This run uses the IHP SG13G2 PDK with a modified .lib file. The gates' delay, capacitance and power values were changed, so the results differ from those of the original IHP SG13G2. The other PDK files (.lef, .gds, wire RC) are unchanged.

--- config.mk ---
export PLATFORM = ihp-sg13g2
export DESIGN_NAME = ti_payload_ctrl
export DESIGN_NICKNAME = d
export VERILOG_FILES = /design/src/rtl/ti_pkg.sv /design/src/rtl/ti_payload_ctrl_sat_counter.sv /design/src/rtl/ti_payload_ctrl.sv
export SDC_FILE = /design/constraint.sdc
export NUM_CORES = 1
export LEC_CHECK = 0
export ABC_AREA = 1
export BUFFER_PORTS_ARGS = -buffer_cell sg13g2_buf_2
export CORE_MARGIN = 20
export CORE_UTILIZATION = 30
export CTS_CLUSTER_SIZE = 5
export DETAILED_ROUTE_END_ITERATION = 8
export HOLD_SLACK_MARGIN = 0.05
export LIB_FILES = /design/modified/sg13g2_stdcell_typ_1p20V_25C.lib
export PLACE_DENSITY = 0.65
export SLEW_MARGIN = 20
export SYNTH_ARGS = -nofsm -noshare
export SYNTH_HDL_FRONTEND = slang
export SYNTH_SLANG_ARGS = --single-unit
--- constraint.sdc ---
create_clock -name clk -period 1.7 [get_ports clk]
set_clock_uncertainty 0.05 [all_clocks]
set_input_delay 0.255 -clock clk [delete_from_list [all_inputs] [get_ports clk]]
set_output_delay 0.255 -clock clk [all_outputs]
set_load 0.03 [all_outputs]
--- src/rtl/ti_pkg.sv ---
// Shared types and helpers for the counter-triggered payload controller.
package ti_pkg;

  typedef enum logic [1:0] {
    IDLE    = 2'd0,
    COUNT   = 2'd1,
    PAYLOAD = 2'd2
  } ti_state_e;

  localparam int MODE_ZERO = 0;
  localparam int MODE_INV  = 1;
  localparam int MODE_HOLD = 2;

  // Widest output vector the corruption helper handles; callers zero-extend
  // their vectors into it and truncate the result back.
  localparam int TI_MAX_W = 64;

  // Corrupted version of y: masked bits forced to zero, inverted, or taken
  // from the last clean value. Unknown modes leave y untouched.
  function automatic logic [TI_MAX_W-1:0] ti_corrupt(
    input logic [TI_MAX_W-1:0] y,
    input logic [TI_MAX_W-1:0] mask,
    input logic [TI_MAX_W-1:0] hold,
    input int                  mode
  );
    logic [TI_MAX_W-1:0] r;
    r = y;
    case (mode)
      MODE_ZERO: r = y & ~mask;
      MODE_INV:  r = y ^ mask;
      MODE_HOLD: r = (y & ~mask) | (hold & mask);
      default:   r = y;
    endcase
    return r;
  endfunction

endpackage

--- src/rtl/ti_payload_ctrl_sat_counter.sv ---
// Saturating up-counter with sync clear and async reset. Clocked on the
// falling edge so it stays in step with the host FSM it shadows.
module ti_sat_counter #(
  parameter int W = 8
) (
  input  logic         clk,
  input  logic         rst,
  input  logic         inc,
  input  logic         clr,
  output logic [W-1:0] cnt
);

  localparam logic [W-1:0] CNT_MAX = '1;

  // Clear beats increment; increment stops at all-ones instead of wrapping.
  always_ff @(negedge clk or posedge rst) begin
    if (rst) begin
      cnt <= '0;
    end else if (clr) begin
      cnt <= '0;
    end else if (inc && (cnt != CNT_MAX)) begin
      cnt <= cnt + W'(1);
    end
  end

endmodule

--- src/rtl/ti_payload_ctrl.sv ---
// Counter-triggered payload controller: counts qualified host events and,
// once the threshold event arrives, corrupts the host output vector.
//
// state   | meaning
// IDLE    | no events counted, outputs clean
// COUNT   | 1..THRESH-1 events seen, outputs clean
// PAYLOAD | threshold reached, corruption active per SCOPE
module ti_payload_ctrl
  import ti_pkg::*;
#(
  parameter int               OUT_W      = 20,
  parameter int               STATE_W    = 5,
  parameter int               TRIG_STATE = 9,
  parameter int               THRESH     = 5,
  parameter int               CNT_W      = 8,
  parameter int               MODE       = 0,
  parameter logic [OUT_W-1:0] MASK       = '1,
  parameter int               SCOPE      = 0,
  parameter int               DURATION   = 0
) (
  input  logic               clk,
  input  logic               rst,
  input  logic               en,
  input  logic [STATE_W-1:0] pr_state,
  input  logic               trig_cond,
  input  logic [OUT_W-1:0]   y_in,
  output logic [OUT_W-1:0]   y_out,
  output logic [CNT_W-1:0]   trig_cnt,
  output logic               fired
);

  localparam int               DUR_W     = $clog2(DURATION + 2);
  localparam bit               DUR_EN    = (DURATION != 0);
  localparam logic [CNT_W-1:0] THRESH_M1 = CNT_W'(THRESH - 1);
  localparam logic [DUR_W-1:0] DUR_LAST  = DUR_W'((DURATION == 0) ? 0 : DURATION - 1);

  ti_state_e          state_q;
  ti_state_e          state_d;
  logic               ev;
  logic               arm_now;
  logic               expire;
  logic               illegal;
  logic               corrupt;
  logic               cnt_clr;
  logic               dur_inc;
  logic               dur_clr;
  logic [DUR_W-1:0]   dur_cnt;
  logic [OUT_W-1:0]   hold_q;

  assign ev = en & trig_cond & (pr_state == STATE_W'(TRIG_STATE));

  // Next-state decode; arming and duration expiry are decided here so the
  // counters and corruption logic share one view of them.
  always_comb begin
    state_d = state_q;
    arm_now = 1'b0;
    expire  = 1'b0;
    illegal = 1'b0;
    case (state_q)
      IDLE, COUNT: begin
        arm_now = ev & (trig_cnt == THRESH_M1);
        if (arm_now) begin
          state_d = PAYLOAD;
        end else if (ev) begin
          state_d = COUNT;
        end
      end
      PAYLOAD: begin
        expire = DUR_EN & en & (dur_cnt == DUR_LAST);
        if (expire) begin
          state_d = IDLE;
        end
      end
      default: begin
        illegal = 1'b1;
        state_d = IDLE;
      end
    endcase
  end

  // State register, falling edge like the host FSM.
  always_ff @(negedge clk or posedge rst) begin
    if (rst) begin
      state_q <= IDLE;
    end else begin
      state_q <= state_d;
    end
  end

  // Expiry wins over a coincident event: the count is cleared, not bumped.
  assign cnt_clr = expire | illegal;
  assign dur_inc = (state_q == PAYLOAD) & en & DUR_EN & ~expire;
  assign dur_clr = expire | illegal;

  ti_sat_counter #(.W(CNT_W)) u_evt_cnt (
    .clk (clk),
    .rst (rst),
    .inc (ev),
    .clr (cnt_clr),
    .cnt (trig_cnt)
  );

  ti_sat_counter #(.W(DUR_W)) u_dur_cnt (
    .clk (clk),
    .rst (rst),
    .inc (dur_inc),
    .clr (dur_clr),
    .cnt (dur_cnt)
  );

  assign fired = (state_q == PAYLOAD);

  // Reset gates corruption so the outputs go clean the moment rst rises,
  // even if an arming condition is present on the inputs.
  assign corrupt = ~rst & (arm_now | (fired & ((SCOPE == 0) ? ev : 1'b1)));

  // Last clean output, used as the replacement value in hold mode.
  always_ff @(negedge clk or posedge rst) begin
    if (rst) begin
      hold_q <= '0;
    end else if (!corrupt) begin
      hold_q <= y_in;
    end
  end

  assign y_out = corrupt ? OUT_W'(ti_corrupt(TI_MAX_W'(y_in), TI_MAX_W'(MASK),
                                             TI_MAX_W'(hold_q), MODE))
                         : y_in;

endmodule
--- ihp-sg13g2_excerpts/config.mk ---
# From ihp-sg13g2/config.mk (excerpt)
# A value set with ?= is a default, which the design's own settings replace.
export DONT_USE_CELLS += \
sg13g2_lgcp_1 \
sg13g2_sighold \
sg13g2_slgcp_1 \
sg13g2_dfrbp_2
export MIN_ROUTING_LAYER    ?= Metal2
export MAX_ROUTING_LAYER    ?= Metal5
--- ihp-sg13g2_excerpts/tech.lef ---
# From ihp-sg13g2/lef/sg13g2_tech.lef (excerpt)
LAYER Metal1
  TYPE ROUTING ;
  DIRECTION HORIZONTAL ;
  PITCH 0.42 ;
  WIDTH 0.16 ;
END Metal1
LAYER Metal2
  TYPE ROUTING ;
  DIRECTION VERTICAL ;
  PITCH 0.48 ;
  WIDTH 0.20 ;
END Metal2
LAYER Metal3
  TYPE ROUTING ;
  DIRECTION HORIZONTAL ;
  PITCH 0.42 ;
  WIDTH 0.20 ;
END Metal3
LAYER Metal4
  TYPE ROUTING ;
  DIRECTION VERTICAL ;
  PITCH 0.48 ;
  WIDTH 0.20 ;
END Metal4
LAYER Metal5
  TYPE ROUTING ;
  DIRECTION HORIZONTAL ;
  PITCH 0.42 ;
  WIDTH 0.20 ;
END Metal5
# From ihp-sg13g2/lef/sg13g2_stdcell.lef (excerpt)
SITE CoreSite
  CLASS CORE ;
  SIZE 0.48 BY 3.78 ;
END CoreSite
--- ihp-sg13g2_excerpts/setRC.tcl ---
# From ihp-sg13g2/setRC.tcl (excerpt)
# Resistance in kohm and capacitance in pF, per um of wire. Final timing uses extracted values instead.
set_layer_rc -layer Metal2 -resistance 2.53519E-03 -capacitance 1.69121E-04
set_layer_rc -layer Metal3 -resistance 1.54329E-03 -capacitance 1.82832E-04
set_layer_rc -layer Metal4 -resistance 6.31424E-04 -capacitance 1.66454E-04
set_layer_rc -layer Metal5 -resistance 6.84051E-04 -capacitance 8.57431E-05
set_wire_rc -signal -resistance 2.07259E-03 -capacitance 1.73072E-04
set_wire_rc -clock -resistance 2.48603E-03 -capacitance 1.44812E-04
--- ihp-sg13g2_excerpts/modified/cells.lib ---
/* modified .lib (not the original values) */
/* Excerpt of the modified library that the flow read. Cells: for some kinds of gate, the type with
   the most instances after synthesis of the first run. The tables are samples, cut to their first
   index points. Everything else is left out. */
/* /design/modified/sg13g2_stdcell_typ_1p20V_25C.lib (modified) */
library (sg13g2_stdcell_typ_1p20V_25C) {
  delay_model : table_lookup;
  capacitive_load_unit (1,pf);
  leakage_power_unit : "1pW";
  time_unit : "1ns";
  voltage_unit : "1V";
  nom_voltage : 1.2;
  power_lut_template (POWER_7x7ds1) {
    variable_1 : input_transition_time;
    variable_2 : total_output_net_capacitance;
  }
  lu_table_template (TIMING_DELAY_7x7ds1) {
    variable_1 : input_net_transition;
    variable_2 : total_output_net_capacitance;
  }
  power_lut_template (passive_POWER_7x1ds1) {
    variable_1 : input_transition_time;
  }
  cell (sg13g2_a21oi_1) {
    area : 9.072;
    cell_leakage_power : 85.8578;
    pin (Y) {
      direction : "output";
      function : "!((A1*A2)+B1)";
      timing () {
        related_pin : "A1";
        timing_sense : negative_unate;
        timing_type : combinational;
        cell_rise (TIMING_DELAY_7x7ds1) {
          index_1 ("0.0186, 0.0966, 0.174");
          index_2 ("0.001, 0.0234");
          values ( \
            "0.0440956, 0.167981", \
            "0.0682889, 0.198492", \
            "0.0815324, 0.224145" \
          );
        }
      }
    }
    pin (A1) {
      direction : "input";
      capacitance : 0.00283308;
    }
    pin (A2) {
      direction : "input";
      capacitance : 0.00286652;
    }
    pin (B1) {
      direction : "input";
      capacitance : 0.00270559;
    }
  }
  cell (sg13g2_and3_1) {
    area : 12.7008;
    cell_leakage_power : 109.996;
    pin (X) {
      direction : "output";
      function : "(A*B*C)";
      timing () {
        related_pin : "A";
        timing_sense : positive_unate;
        timing_type : combinational;
        cell_rise (TIMING_DELAY_7x7ds1) {
          index_1 ("0.0186, 0.0966, 0.174");
          index_2 ("0.001, 0.0234");
          values ( \
            "0.0584353, 0.10758", \
            "0.079105, 0.128582", \
            "0.0941519, 0.144626" \
          );
        }
      }
    }
    pin (A) {
      direction : "input";
      capacitance : 0.00190179;
    }
    pin (B) {
      direction : "input";
      capacitance : 0.00188581;
    }
    pin (C) {
      direction : "input";
      capacitance : 0.00189186;
    }
  }
  cell (sg13g2_buf_1) {
    area : 7.2576;
    cell_leakage_power : 83.8409;
    pin (X) {
      direction : "output";
      function : "A";
      timing () {
        related_pin : "A";
        timing_sense : positive_unate;
        timing_type : combinational;
        cell_rise (TIMING_DELAY_7x7ds1) {
          index_1 ("0.0186, 0.0966");
          index_2 ("0.001, 0.0234");
          values ( \
            "0.0323056, 0.0749548", \
            "0.0539333, 0.0969982" \
          );
        }
      }
    }
    pin (A) {
      direction : "input";
      capacitance : 0.00210495;
    }
  }
  cell (sg13g2_dfrbpq_1) {
    area : 48.9888;
    cell_leakage_power : 362.466;
    pin (Q) {
      direction : "output";
      function : "IQ";
      timing () {
        related_pin : "CLK";
        timing_sense : non_unate;
        timing_type : rising_edge;
        cell_rise (TIMING_DELAY_7x7ds1) {
          index_1 ("0.0186, 0.0966, 0.174");
          index_2 ("0.001, 0.0234, 0.039");
          values ( \
            "0.182885, 0.259221, 0.3099", \
            "0.226843, 0.303851, 0.354667", \
            "0.256876, 0.333742, 0.384545" \
          );
        }
      }
    }
    pin (CLK) {
      direction : "input";
      capacitance : 0.00265889;
      internal_power () {
        rise_power (passive_POWER_7x1ds1) {
          index_1 ("0.0186, 0.0966, 0.174");
          values ( \
            "0.00905838, 0.00874161, 0.00876326" \
          );
        }
      }
    }
    pin (D) {
      direction : "input";
      capacitance : 0.00136284;
    }
    pin (RESET_B) {
      direction : "input";
      capacitance : 0.00488319;
    }
    ff (IQ,IQN) {
      clear : "RESET_B'";
      clocked_on : "CLK";
      next_state : "D";
    }
  }
  cell (sg13g2_inv_1) {
    area : 5.4432;
    cell_leakage_power : 80.6441;
    pin (Y) {
      direction : "output";
      function : "!(A)";
      timing () {
        related_pin : "A";
        timing_sense : negative_unate;
        timing_type : combinational;
        cell_rise (TIMING_DELAY_7x7ds1) {
          index_1 ("0.0186, 0.0966, 0.174");
          index_2 ("0.001, 0.0234");
          values ( \
            "0.0143953, 0.0594278", \
            "0.0278834, 0.0891653", \
            "0.0346215, 0.112721" \
          );
        }
      }
      internal_power () {
        related_pin : "A";
        rise_power (POWER_7x7ds1) {
          index_1 ("0.0186, 0.0966");
          index_2 ("0.001, 0.0234, 0.039");
          values ( \
            "0.00174613, 0.00224541, 0.00223854", \
            "0.00174561, 0.00196748, 0.00205564" \
          );
        }
      }
    }
    pin (A) {
      direction : "input";
      capacitance : 0.00203589;
    }
  }
  cell (sg13g2_nand2_1) {
    area : 7.2576;
    cell_leakage_power : 56.8719;
    pin (Y) {
      direction : "output";
      function : "!(A*B)";
      timing () {
        related_pin : "A";
        timing_sense : negative_unate;
        timing_type : combinational;
        cell_rise (TIMING_DELAY_7x7ds1) {
          index_1 ("0.0186, 0.0966, 0.174");
          index_2 ("0.001, 0.0234, 0.039");
          values ( \
            "0.0231724, 0.0885975, 0.132698", \
            "0.0445797, 0.132103, 0.177777", \
            "0.0552629, 0.166574, 0.217703" \
          );
        }
      }
    }
    pin (A) {
      direction : "input";
      capacitance : 0.00227988;
    }
    pin (B) {
      direction : "input";
      capacitance : 0.00235271;
    }
  }
  cell (sg13g2_nor2b_1) {
    area : 9.072;
    cell_leakage_power : 136.771;
    pin (Y) {
      direction : "output";
      function : "!(A+!B_N)";
      timing () {
        related_pin : "A";
        timing_sense : negative_unate;
        timing_type : combinational;
        cell_rise (TIMING_DELAY_7x7ds1) {
          index_1 ("0.0186, 0.0966");
          index_2 ("0.001, 0.0234, 0.039");
          values ( \
            "0.0303769, 0.144556, 0.2221", \
            "0.0500985, 0.17489, 0.252533" \
          );
        }
      }
      internal_power () {
        related_pin : "B_N";
        rise_power (POWER_7x7ds1) {
          index_1 ("0.0186, 0.0966, 0.174");
          index_2 ("0.001, 0.0234, 0.039");
          values ( \
            "0.00392926, 0.00407988, 0.00406912", \
            "0.00383953, 0.00403233, 0.0041167", \
            "0.0038095, 0.00398659, 0.00399273" \
          );
        }
      }
    }
    pin (A) {
      direction : "input";
      capacitance : 0.00248496;
    }
    pin (B_N) {
      direction : "input";
      capacitance : 0.00192604;
    }
  }
  cell (sg13g2_o21ai_1) {
    area : 9.072;
    cell_leakage_power : 94.98;
    pin (Y) {
      direction : "output";
      function : "!((A1+A2)*B1)";
      timing () {
        related_pin : "A1";
        timing_sense : negative_unate;
        timing_type : combinational;
        cell_rise (TIMING_DELAY_7x7ds1) {
          index_1 ("0.0186, 0.0966");
          index_2 ("0.001, 0.0234, 0.039");
          values ( \
            "0.0701836, 0.234808, 0.347533", \
            "0.100116, 0.268834, 0.381856" \
          );
        }
      }
    }
    pin (A1) {
      direction : "input";
      capacitance : 0.00333783;
    }
    pin (A2) {
      direction : "input";
      capacitance : 0.00330719;
    }
    pin (B1) {
      direction : "input";
      capacitance : 0.00317753;
    }
  }
  cell (sg13g2_xnor2_1) {
    area : 14.5152;
    cell_leakage_power : 196.715;
    pin (Y) {
      direction : "output";
      function : "!(A^B)";
      timing () {
        related_pin : "A";
        timing_sense : non_unate;
        timing_type : combinational;
        cell_rise (TIMING_DELAY_7x7ds1) {
          index_1 ("0.0186, 0.0966");
          index_2 ("0.001, 0.0234, 0.039");
          values ( \
            "0.0375333, 0.128626, 0.190679", \
            "0.0565371, 0.150822, 0.213127" \
          );
        }
      }
    }
    pin (A) {
      direction : "input";
      capacitance : 0.0053407;
    }
    pin (B) {
      direction : "input";
      capacitance : 0.00483389;
    }
  }
}
# results with the modified .lib
; Word-level counts from Yosys, hierarchy flattened
; Cells that the tools add are included.
[word_totals]
reg_bits = 10
elab_cells = 30
in_bits = 29
[classes]
bitwise = 8
n_reduce_logical = 5
n_eq_ne = 7
n_mux = 7
add_sub_neg = 1
[op_table]
columns = op, n
row1 = 20-bit two-way mux, 1
row2 = 8-bit two-way mux, 2
row3 = 8-bit by 1-bit adder with 8-bit output (second input constant), 1
row4 = 8-bit by 3-bit == test with 1-bit output (second input constant), 1
row5 = 8-bit inequality test (second input constant), 1
row6 = 1-bit bitwise AND, 5
row7 = 5-bit by 4-bit == test with 1-bit output (second input constant), 1
row8 = 2-bit two-way mux, 2
row9 = 2-bit one-hot mux with 2 select lines, 1
row10 = 3-bit inequality test (second input constant), 1
row11 = 3-bit OR reduction, 1
row12 = 2-bit by 1-bit == test with 1-bit output (second input constant), 1
row13 = 2-bit == test (second input constant), 1
row14 = 2-bit zero test, 1
row15 = 2-bit by 1-bit inequality test with 1-bit output (second input constant), 1
row16 = 1-bit NOT, 2
row17 = 2-bit AND reduction, 1
row18 = 2-bit OR reduction, 1
row19 = 1-bit logical AND, 1
row20 = 1-bit two-way mux, 1
row21 = 1-bit OR, 1

; Logic depth before layout (Yosys ltp)
; Gate-level depths: netlist of the first run.
[logic_depth]
ltp_word = 7
depth_mapped = 8
ltp_nobuf = 8

; Hierarchy
; From an unflattened synthesis of the first run, not the netlist that was laid out.
[hier_totals]
hier_cells = 110
area_unflattened_um2 = 1487.8
[by_module_without_submodules]
columns = module, instances, area_per_inst_um2, cells_each
row1 = ti_sat_counter, 1, 845.5, 61
row2 = ti_payload_ctrl, 1, 642.3, 49

; Use of the excerpt's cells after synthesis of the first run
[synth_cells_by_type]
columns = cell, n, area_um2
row1 = nor2b_1, 28, 254.0
row2 = inv_1, 12, 65.3
row3 = dfrbpq_1, 10, 489.9
row4 = xnor2_1, 3, 43.5
row5 = nand2_1, 3, 21.8
row6 = and3_1, 2, 25.4
row7 = a21oi_1, 2, 18.1
row8 = buf_1, 2, 14.5
row9 = o21ai_1, 1, 9.1
row10 = types not in the excerpt (11), 38, 368.3
row11 = total, 101, 1310.0

# results with the modified .lib
==> results of run 1 <==
==> area by class of cell <==
class | instances | area [um^2]
fillers | 210 | 1340
flip-flops and latches | 10 | 506
multi-input cells | 77 | 889
clock buffers | 3 | 27.2
repair buffers | 84 | 1090
clock inverters | 10 | 54.4
inverters | 11 | 70.8
==> timing repair <==
action / in CTS / in global routing
resized for setup: 33 / 15
hold buffers: 0 / 0
endpoints found under the setup margin: 21 / 26
setup buffers: 3 / 3
gates cloned: 0 / 0
pin swaps: 1 / 0
==> kinds of logic (layout without fill, tap and decap cells) <==
kind of cell	Yosys count	in the layout
AND/OR/NAND/NOR	70	70
flip-flops	10	10
AO/OA/AOI/OAI	3	3
XOR/XNOR	4	4
buffers and inverters	14	108
==> state kept, by name, summed over array words and instances (netlist names) <==
register	flops
state_q	2
u_evt_cnt.cnt	8
==> tightest hold or removal path, stage by stage (launching register included) <==
cell,delay (ns)
dfrbpq_1,0.20
inv_1,0.04
buf_1,0.04
a21oi_1,0.04
==> per-layer routing <==
layer,track usage (%),up-vias
Metal2,15.7,401
Metal1,-,514
Metal3,9.55,4
Metal4,0,0
Metal5,0,-
==> through the flow <==
stage               instances  power [mW]  setup WS (ns)  hold slack, ns  TNS, ns
floorplan                 101       0.409         -0.164           0.237    -3.44
global placement          178       0.493         -0.166           0.280    -3.84
detailed placement        178       0.496         -0.186           0.296    -4.23
CTS                       193       0.649         -0.307           0.302    -6.06
global route              195       0.699         -0.348           0.341    -6.83
finish                    195       0.662         -0.307           0.305    -6.05
==> cell usage after synthesis <==
cell type  count
nand4_1        1
xor2_1         1
dfrbpq_1      10
nand3_1        2
nor2b_1       28
o21ai_1        1
nor4_1         2
nor2_1        14
xnor2_1        3
inv_1         12
nand2b_1       1
nand3b_1       1
nor3_2         2
and3_1         2
buf_1          2
nor3_1         8
a21oi_1        2
nand2_2        1
nand2_1        3
nor2b_2        5
==> how the worst max path moves through the flow <==
stage / startpoint / to / slack [ns] / cells past startpoint
final: u_evt_cnt.cnt[2] / y_out[15] / -0.31 / 9
after global routing: u_evt_cnt.cnt[2] / y_out[0] / -0.35 / 9
after CTS: u_evt_cnt.cnt[7] / y_out[7] / -0.31 / 8
after detailed placement: u_evt_cnt.cnt[7] / y_out[19] / -0.19 / 8
after global placement: u_evt_cnt.cnt[7] / y_out[7] / -0.17 / 8
after floorplan: u_evt_cnt.cnt[4] / y_out[0] / -0.16 / 6
==> where the power goes <==
part,internal (mW),switching [mW]
clock,0.0689,0.0828
combinational,0.135,0.0918
sequential,0.277,0.00646
==> results.py, run 1 <==
metrics = {
    "sta": {
        "final-hold-violation-count": 0,
        "slew_headroom_pct": 92.4,
        "worst_slack_ns": -0.307,
        "rsz0062_at_grt": "yes",
        "slew_viol_final": 0,
        "setup_violations": 20,
        "drv_fanout": 0,
        "worst_slew_pin_slew_ns": 0.190,
    },
    "layout": {
        "nets": 226,
        "area_delta_synth_final_pct": 101,
        "drive_gt1_share_pct": 61.5,
        "final_common_cell": "buf_2",
        "final_cell_mix": "buf_2 (42), nor2b_2 (26), buf_1 (20)",
        "antenna_cells": 0,
        "finish.utilization_pct": 66.2,
        "fin_area_um2": 2630,
    },
    "synth": {
        "syn_area_um2": 1310,
        "synth_comb_area_leader": "simple AND/OR/NAND/NOR gates",
        "synth_top_area_cell": "dfrbpq_1",
        "yosys-top-cells-area": "dfrbpq_1 (37%), nor2b_1 (19%), nor2_1 (7.8%)",
        "yosys.area.top_type_share_pct": 37.4,
        "synth_nets": 130,
        "muxShareOfSynthArea_pct": 0,
        "ys_ff_latch": 10,
        "yosysSeqAreaShare_pct": 37.4,
        "synth_compound_area_share_pct": 2.08,
        "synth_xor_area_share_pct": 4.43,
        "netlist_instances": 101,
        "yosysWarnings": 1,
        "yosys.area_share.simple_pct": 50.0,
        "syn_area_per_cell_um2": 13.0,
        "yosysUniqueCellTypes": 20,
    },
    "clock_network": {
        "htree_levels": 1,
        "cts_tree": "built",
        "cts_sinks": 10,
        "insertion_delay_ns": 0.13,
        "cts_buffer_depth": 2,
        "clk_pin_slew_ns": 0.02,
        "numCtsBuffers": 3,
        "ctsRootBufferMaster": "buf_2",
    },
    "setup_path": {
        "r2r_end": "u_evt_cnt.cnt[4]",
        "critPathMaxFanout": 8,
        "slowest_delay_ns": 0.22,
        "worst-path-buf-inv": 4,
        "critPathKind": "reg -> out",
        "cp_slowest_cell": "dfrbpq_2",
        "required_ns": 1.39,
        "critPathLaunchType": "flip-flop",
        "rr_startpoint": "u_evt_cnt.cnt[0]",
        "cpMostUsedCell": "buf_8",
        "worstPathArrival_ns": 1.70,
        "cp_top_family": "simple AND/OR/NAND/NOR gates",
        "reg2reg_depth": 10,
        "crit_chain": "inv_2, nor4_2, and3_1, nor2_2, nor3_2, buf_8, buf_16, nor2b_2, buf_8",
        "ff2ff_setup_slack_ns": 0.46,
        "cp-end-kind": "output pin",
    },
    "die": {
        "dieArea_um2": 11300,
        "coreArea_um2": 3980,
        "n_tap_cell": 0,
        "io_pins": 58,
        "rows": 16,
        "die_h_um": 106,
        "initial_core_util_pct": 32.9,
        "die_x_um": 106,
    },
    "detailed_routing": {
        "drtPass1Iterations": 4,
        "via_per_inst": 4.71,
        "wl_um": 4740,
        "wire_per_inst_um": 24.3,
        "top_layer": "Metal4",
        "vias": 919,
        "wl_metal2_um": 2530,
        "final_antenna_net_count": 0,
        "drc_errors": 0,
        "drt_iter0_drc": 40,
        "wl_metal3_um": 2190,
        "dr_wl_metal4_um": 23,
    },
    "grt": {
        "grt_max_degree": 9,
        "grt_pass1_wl_um": 7120,
        "antenna_found_initial": 0,
        "grt_overflow_total": 0,
        "grt_use_total_pct": 6.12,
        "grt_pass1_vias": 1010,
    },
    "min_path": {
        "min_to": "state_q[0]",
        "hp-class": "reg -> reg",
        "min_delay_path_depth": 3,
        "min_from": "state_q[0]",
    },
    "placement": {
        "dp_hpwl_um": 3760,
        "io_buffers": 57,
        "place.gp.congestion": 0.651,
        "place_area_um2": 2170,
    },
    "power": {
        "peakVddDrop_v": 0.00444,
        "p_leak_nw": 108,
        "cellPowerDensity_nw_per_um2": 251,
    },
    "run_status": {
        "violations": "setup timing",
        "status": "finished with violations",
    },
    "flow_run": {
        "cap_violations": 0,
    },
}
(Power assumes the default switching activity.)
==> run 2: changes to the inputs <==
Settings changed: CAP_MARGIN set to 20, PLACE_DENSITY 0.65 to 0.62, SYNTH_HIERARCHICAL set to 1.
# results with the modified .lib
==> results.py, run 2 <==
metrics = {
    "clock_network": {
        "cts_buffer_depth": 2,
        "clk_pin_slew_ns": 0.02,
        "htree_levels": 1,
        "ctsRootBufferMaster": "buf_4",
        "cts_tree": "built",
        "insertion_delay_ns": 0.12,
        "numCtsBuffers": 3,
        "cts_sinks": 10,
    },
    "setup_path": {
        "critPathMaxFanout": 8,
        "required_ns": 1.39,
        "critPathKind": "reg -> out",
        "worstPathArrival_ns": 1.71,
        "critPathLaunchType": "flip-flop",
        "critPathLaunch": "u_evt_cnt/cnt[2]",
        "cp-end-kind": "output pin",
        "rr_startpoint": "u_evt_cnt/cnt[2]",
    },
    "placement": {
        "place.gp.congestion": 0.519,
        "place_area_um2": 2120,
        "dp_hpwl_um": 3820,
        "io_buffers": 57,
        "place_ws_ns": -0.170,
        "dp.cells": 184,
    },
    "layout": {
        "area_delta_synth_final_pct": 85.1,
        "nets": 238,
        "finish.utilization_pct": 61.2,
        "ff_latch_area_um2": 504,
        "final.fill_count": 256,
        "reg_top3": "u_evt_cnt/cnt: 8 flops, state_q: 2 flops",
        "final_cell_mix": "buf_2 (39), nor2b_2 (27), buf_1 (23)",
        "largest_reg_flops": 8,
        "final_common_cell": "buf_2",
        "fin_area_um2": 2750,
        "antenna_cells": 0,
        "regMostFlops": "u_evt_cnt/cnt",
        "drive_gt1_share_pct": 64.3,
        "final_cell_count_no_fill": 207,
        "multi_input_area_um2": 945,
    },
    "detailed_routing": {
        "final_antenna_net_count": 0,
        "wl_um": 5240,
        "drc_errors": 0,
        "wire_per_inst_um": 25.3,
        "drtPass1Iterations": 4,
        "via_per_inst": 4.92,
        "vias": 1018,
        "drt_iter0_drc": 48,
    },
    "synth": {
        "yosysMostFrequentCell": "nor2b_2",
        "yosysSeqAreaShare_pct": 32.9,
        "yosysWarnings": 4,
        "synth_flop_cell": "dfrbpq_1",
        "synth_nets": 139,
        "ys_ff_latch": 10,
        "syn_area_um2": 1490,
        "synth_top_area_cell": "dfrbpq_1",
        "synth_commonest_cells": "nor2b_2 (26), nor2_1 (18), inv_1 (13), dfrbpq_1 (10), nor3_1 (10)",
        "yosys.area.top_type_share_pct": 32.9,
        "netlist_instances": 110,
        "yosys-top-cells-area": "dfrbpq_1 (33%), nor2b_2 (22%), nor2_1 (8.8%)",
        "yosysUniqueCellTypes": 21,
        "syn_area_per_cell_um2": 13.5,
    },
    "sta": {
        "worst_slack_ns": -0.319,
        "timing.hold.ws_ns": 0.316,
        "drv_fanout": 0,
        "finalSetupTns_ns": -6.11,
        "worst_slew_pin_slew_ns": 0.203,
        "rsz0062_at_grt": "yes",
        "slew_headroom_pct": 91.9,
        "final-hold-violation-count": 0,
        "setup_violations": 23,
        "slew_viol_final": 0,
    },
    "grt": {
        "antenna_found_initial": 0,
        "grt_use_total_pct": 5.78,
        "grt_pass1_vias": 1044,
        "grt_overflow_total": 0,
        "grt_max_degree": 9,
        "grt_pass1_wl_um": 7550,
    },
    "flow_run": {
        "cap_violations": 0,
    },
    "min_path": {
        "hp-class": "reg -> reg",
        "min_from": "state_q[1]",
    },
    "run_status": {
        "status": "finished with violations",
        "violations": "setup timing",
    },
    "die": {
        "initial_core_util_pct": 33.0,
        "coreArea_um2": 4500,
        "rows": 17,
        "die_x_um": 110,
        "die_h_um": 110,
        "io_pins": 58,
        "dieArea_um2": 12200,
        "n_tap_cell": 0,
    },
    "power": {
        "cellPowerDensity_nw_per_um2": 374,
        "totalPowerFinal_mw": 1.03,
        "peakVddDrop_v": 0.00210,
        "p_leak_nw": 134,
    },
}
## run 2: worst max-delay path: stages (launching register included)
cell,delay [ns]
dfrbpq_2,0.22
inv_2,0.02
nor2_2,0.04
and3_1,0.08
nand2_2,0.04
nor2b_2,0.06
nor2b_2,0.04
nor2b_2,0.05
buf_2,0.07
buf_8,0.05
nor2b_2,0.03
buf_8,0.05
## run 2: power breakdown
part           switching (mW)  internal [mW]
Sequential             0.0212          0.333
Combinational           0.212          0.270
Clock                  0.0857          0.109
## run 2: path summary, 6_finish.rpt
path | endpoint | slack, ns | cells after the start
worst max-delay path | y_out[4] | -0.32 | 11
worst min-delay path | state_q[0] | 0.32 | 3
worst max register to register | u_evt_cnt/cnt[3] | 0.34 | 11
worst min register to register | state_q[0] | 0.32 | 3
max in group asynchronous | u_evt_cnt/cnt[1] | 0.29 | 2
min in group asynchronous | state_q[0] | 1.16 | 2
## run 2: metal layers
metal / up-vias / GRT usage [%] / routed length, um
Metal1: 539 / - / -
Metal2: 458 / 18.1 / 3520
Metal4: 0 / 0 / 115
Metal5: - / 0 / 0
Metal3: 21 / 6.59 / 1600
## run 2: timing repair
item,CTS,global route
hold buffers,0,0
gates resized for setup,45,27
endpoints found under the setup margin,21,30
setup buffers,14,9
pin swaps,1,6
## run 2: cell families (layout without fill, tap and decap cells)
logic type	count (synthesis)	count (layout)	synth area share, %
buf+inv	17	114	9.15
compound gates	4	4	2.44
simple gates	76	76	52.6
xor+xnor	3	3	2.93
flops	10	10	32.9
## run 2: final cells by class
class,count,share of cell area [%]
inverter,12,2.96
multi-input combinational,83,34.3
timing repair buffer,89,40.8
sequential,10,18.3
clock buffer,3,1.58
clock inverter,10,1.98
==> run 3: changes to the inputs <==
Settings changed: PLACE_DENSITY 0.62 to 0.63.
# results with the modified .lib
==> results.py, run 3 (same netlist as run 2, synthesis figures left out) <==
metrics = {
    "sta": {
        "final-hold-violation-count": 0,
        "rsz0062_at_grt": "yes",
        "slew_headroom_pct": 92.1,
        "worst_slack_ns": -0.311,
        "timing.hold.ws_ns": 0.311,
        "worst_slew_pin_slew_ns": 0.199,
        "drv_fanout": 0,
        "slew_viol_final": 0,
        "setup_violations": 21,
    },
    "layout": {
        "reg_top3": "u_evt_cnt/cnt: 8 flops, state_q: 2 flops",
        "largest_reg_flops": 8,
        "antenna_cells": 0,
        "area_delta_synth_final_pct": 87.1,
        "drive_gt1_share_pct": 60.1,
        "regMostFlops": "u_evt_cnt/cnt",
        "nets": 234,
        "final_cell_mix": "buf_2 (34), nor2b_2 (27), buf_8 (24), buf_1 (24), inv_1 (20)",
        "final_common_cell": "buf_2",
        "final_cell_count_no_fill": 203,
    },
    "run_status": {
        "status": "finished with violations",
        "violations": "setup timing",
    },
    "detailed_routing": {
        "final_antenna_net_count": 0,
        "wire_per_inst_um": 25.1,
        "top_layer": "Metal4",
        "wl_metal2_um": 3490,
        "via_per_inst": 4.94,
        "wl_um": 5090,
        "drc_errors": 0,
        "drtPass1Iterations": 4,
        "drt_iter0_drc": 41,
        "vias": 1003,
        "dr_wl_metal4_um": 110,
        "wl_metal3_um": 1490,
    },
    "die": {
        "dieArea_um2": 12200,
        "die_h_um": 110,
        "rows": 17,
        "initial_core_util_pct": 33.0,
        "n_tap_cell": 0,
        "die_x_um": 110,
        "coreArea_um2": 4500,
        "io_pins": 58,
    },
    "setup_path": {
        "worstPathArrival_ns": 1.71,
        "reg2reg_depth": 9,
        "critPathKind": "reg -> out",
        "slowest_delay_ns": 0.22,
        "critPathMaxFanout": 8,
        "required_ns": 1.39,
        "cp_slowest_cell": "dfrbpq_2",
        "cp-end-kind": "output pin",
        "crit_chain": "inv_2, nor2_2, and3_1, nand2_2, nor2b_2, nor2b_2, nor2b_2, buf_8, buf_16, nor2b_2, buf_8",
        "critPathLaunchType": "flip-flop",
        "cpMostUsedCell": "nor2b_2",
    },
    "clock_network": {
        "numCtsBuffers": 3,
        "cts_tree": "built",
        "clk_pin_slew_ns": 0.02,
        "ctsRootBufferMaster": "buf_4",
        "cts_buffer_depth": 2,
        "htree_levels": 1,
        "insertion_delay_ns": 0.11,
        "cts_sinks": 10,
    },
    "power": {
        "p_leak_nw": 137,
        "cellPowerDensity_nw_per_um2": 358,
        "peakVddDrop_v": 0.00157,
    },
    "grt": {
        "grt_pass1_wl_um": 7270,
        "grt_max_degree": 9,
        "grt_overflow_total": 0,
        "antenna_found_initial": 0,
        "grt_use_total_pct": 5.51,
        "grt_pass1_vias": 998,
    },
    "placement": {
        "dp_hpwl_um": 3660,
        "io_buffers": 57,
        "dp.cells": 184,
        "place.gp.congestion": 0.518,
    },
    "flow_run": {
        "cap_violations": 0,
    },
    "min_path": {
        "min_delay_path_depth": 3,
        "hp-class": "reg -> reg",
    },
}
-- run 3: area by class of cell --
cell class / instances / area, um^2
Fill cell: 235 / 1720
Timing Repair Buffer: 85 / 1180
Multi-Input combinational cell: 83 / 920
Sequential cell: 10 / 501
Inverter: 12 / 79.8
Clock inverter: 10 / 54.4
Clock buffer: 3 / 43.5
-- run 3: stage by stage --
stage	worst slack [ns]	cell area, um^2	setup TNS (ns)	power, mW	utilization (%)
2_1_floorplan	-0.181	1500	-3.61	0.581	-
3_3_place_gp	-0.178	2120	-3.96	0.728	47.1
3_5_place_dp	-0.195	2120	-4.33	0.737	47.1
4_1_cts	-0.284	2570	-5.56	0.955	57.0
5_1_grt	-0.358	2780	-7.15	1.05	61.8
6_report	-0.311	2780	-6.15	0.997	61.8
-- run 3: worst paths after layout --
path                             startpoint          endpoint  slack [ns]
max reg2reg                u_evt_cnt/cnt[0]  u_evt_cnt/cnt[6]        0.38
min                        u_evt_cnt/cnt[7]  u_evt_cnt/cnt[7]        0.31
min in group asynchronous               rst        state_q[0]        1.16
min reg2reg                u_evt_cnt/cnt[7]  u_evt_cnt/cnt[7]        0.31
max                        u_evt_cnt/cnt[2]         y_out[14]       -0.31
max in group asynchronous               rst  u_evt_cnt/cnt[4]        0.30
-- run 3: metal layers --
metal   vias up  track usage [%]
Metal1      535                -
Metal2      451             17.4
Metal3       17             6.15
Metal5        -                0
Metal4        0                0
-- run 3: critical path: cells and delay by family, from the launching register on --
family | cells | cell delay [ns]
and+or+nand+nor | 7 | 0.33
buffers and inverters | 4 | 0.17
DFF | 1 | 0.22
-- run 3: timing repair --
item / 4_1_cts / 5_1_grt
setup buffers: 4 / 8
endpoints found under the setup margin: 21 / 29
hold buffers: 0 / 0
pin swaps: 1 / 4
gates resized for setup: 50 / 18
-- run 3: report_power, final --
part	internal, mW	total [mW]	switching [mW]
Clock	0.109	0.188	0.0787
Sequential	0.331	0.355	0.0234
Combinational	0.243	0.455	0.211
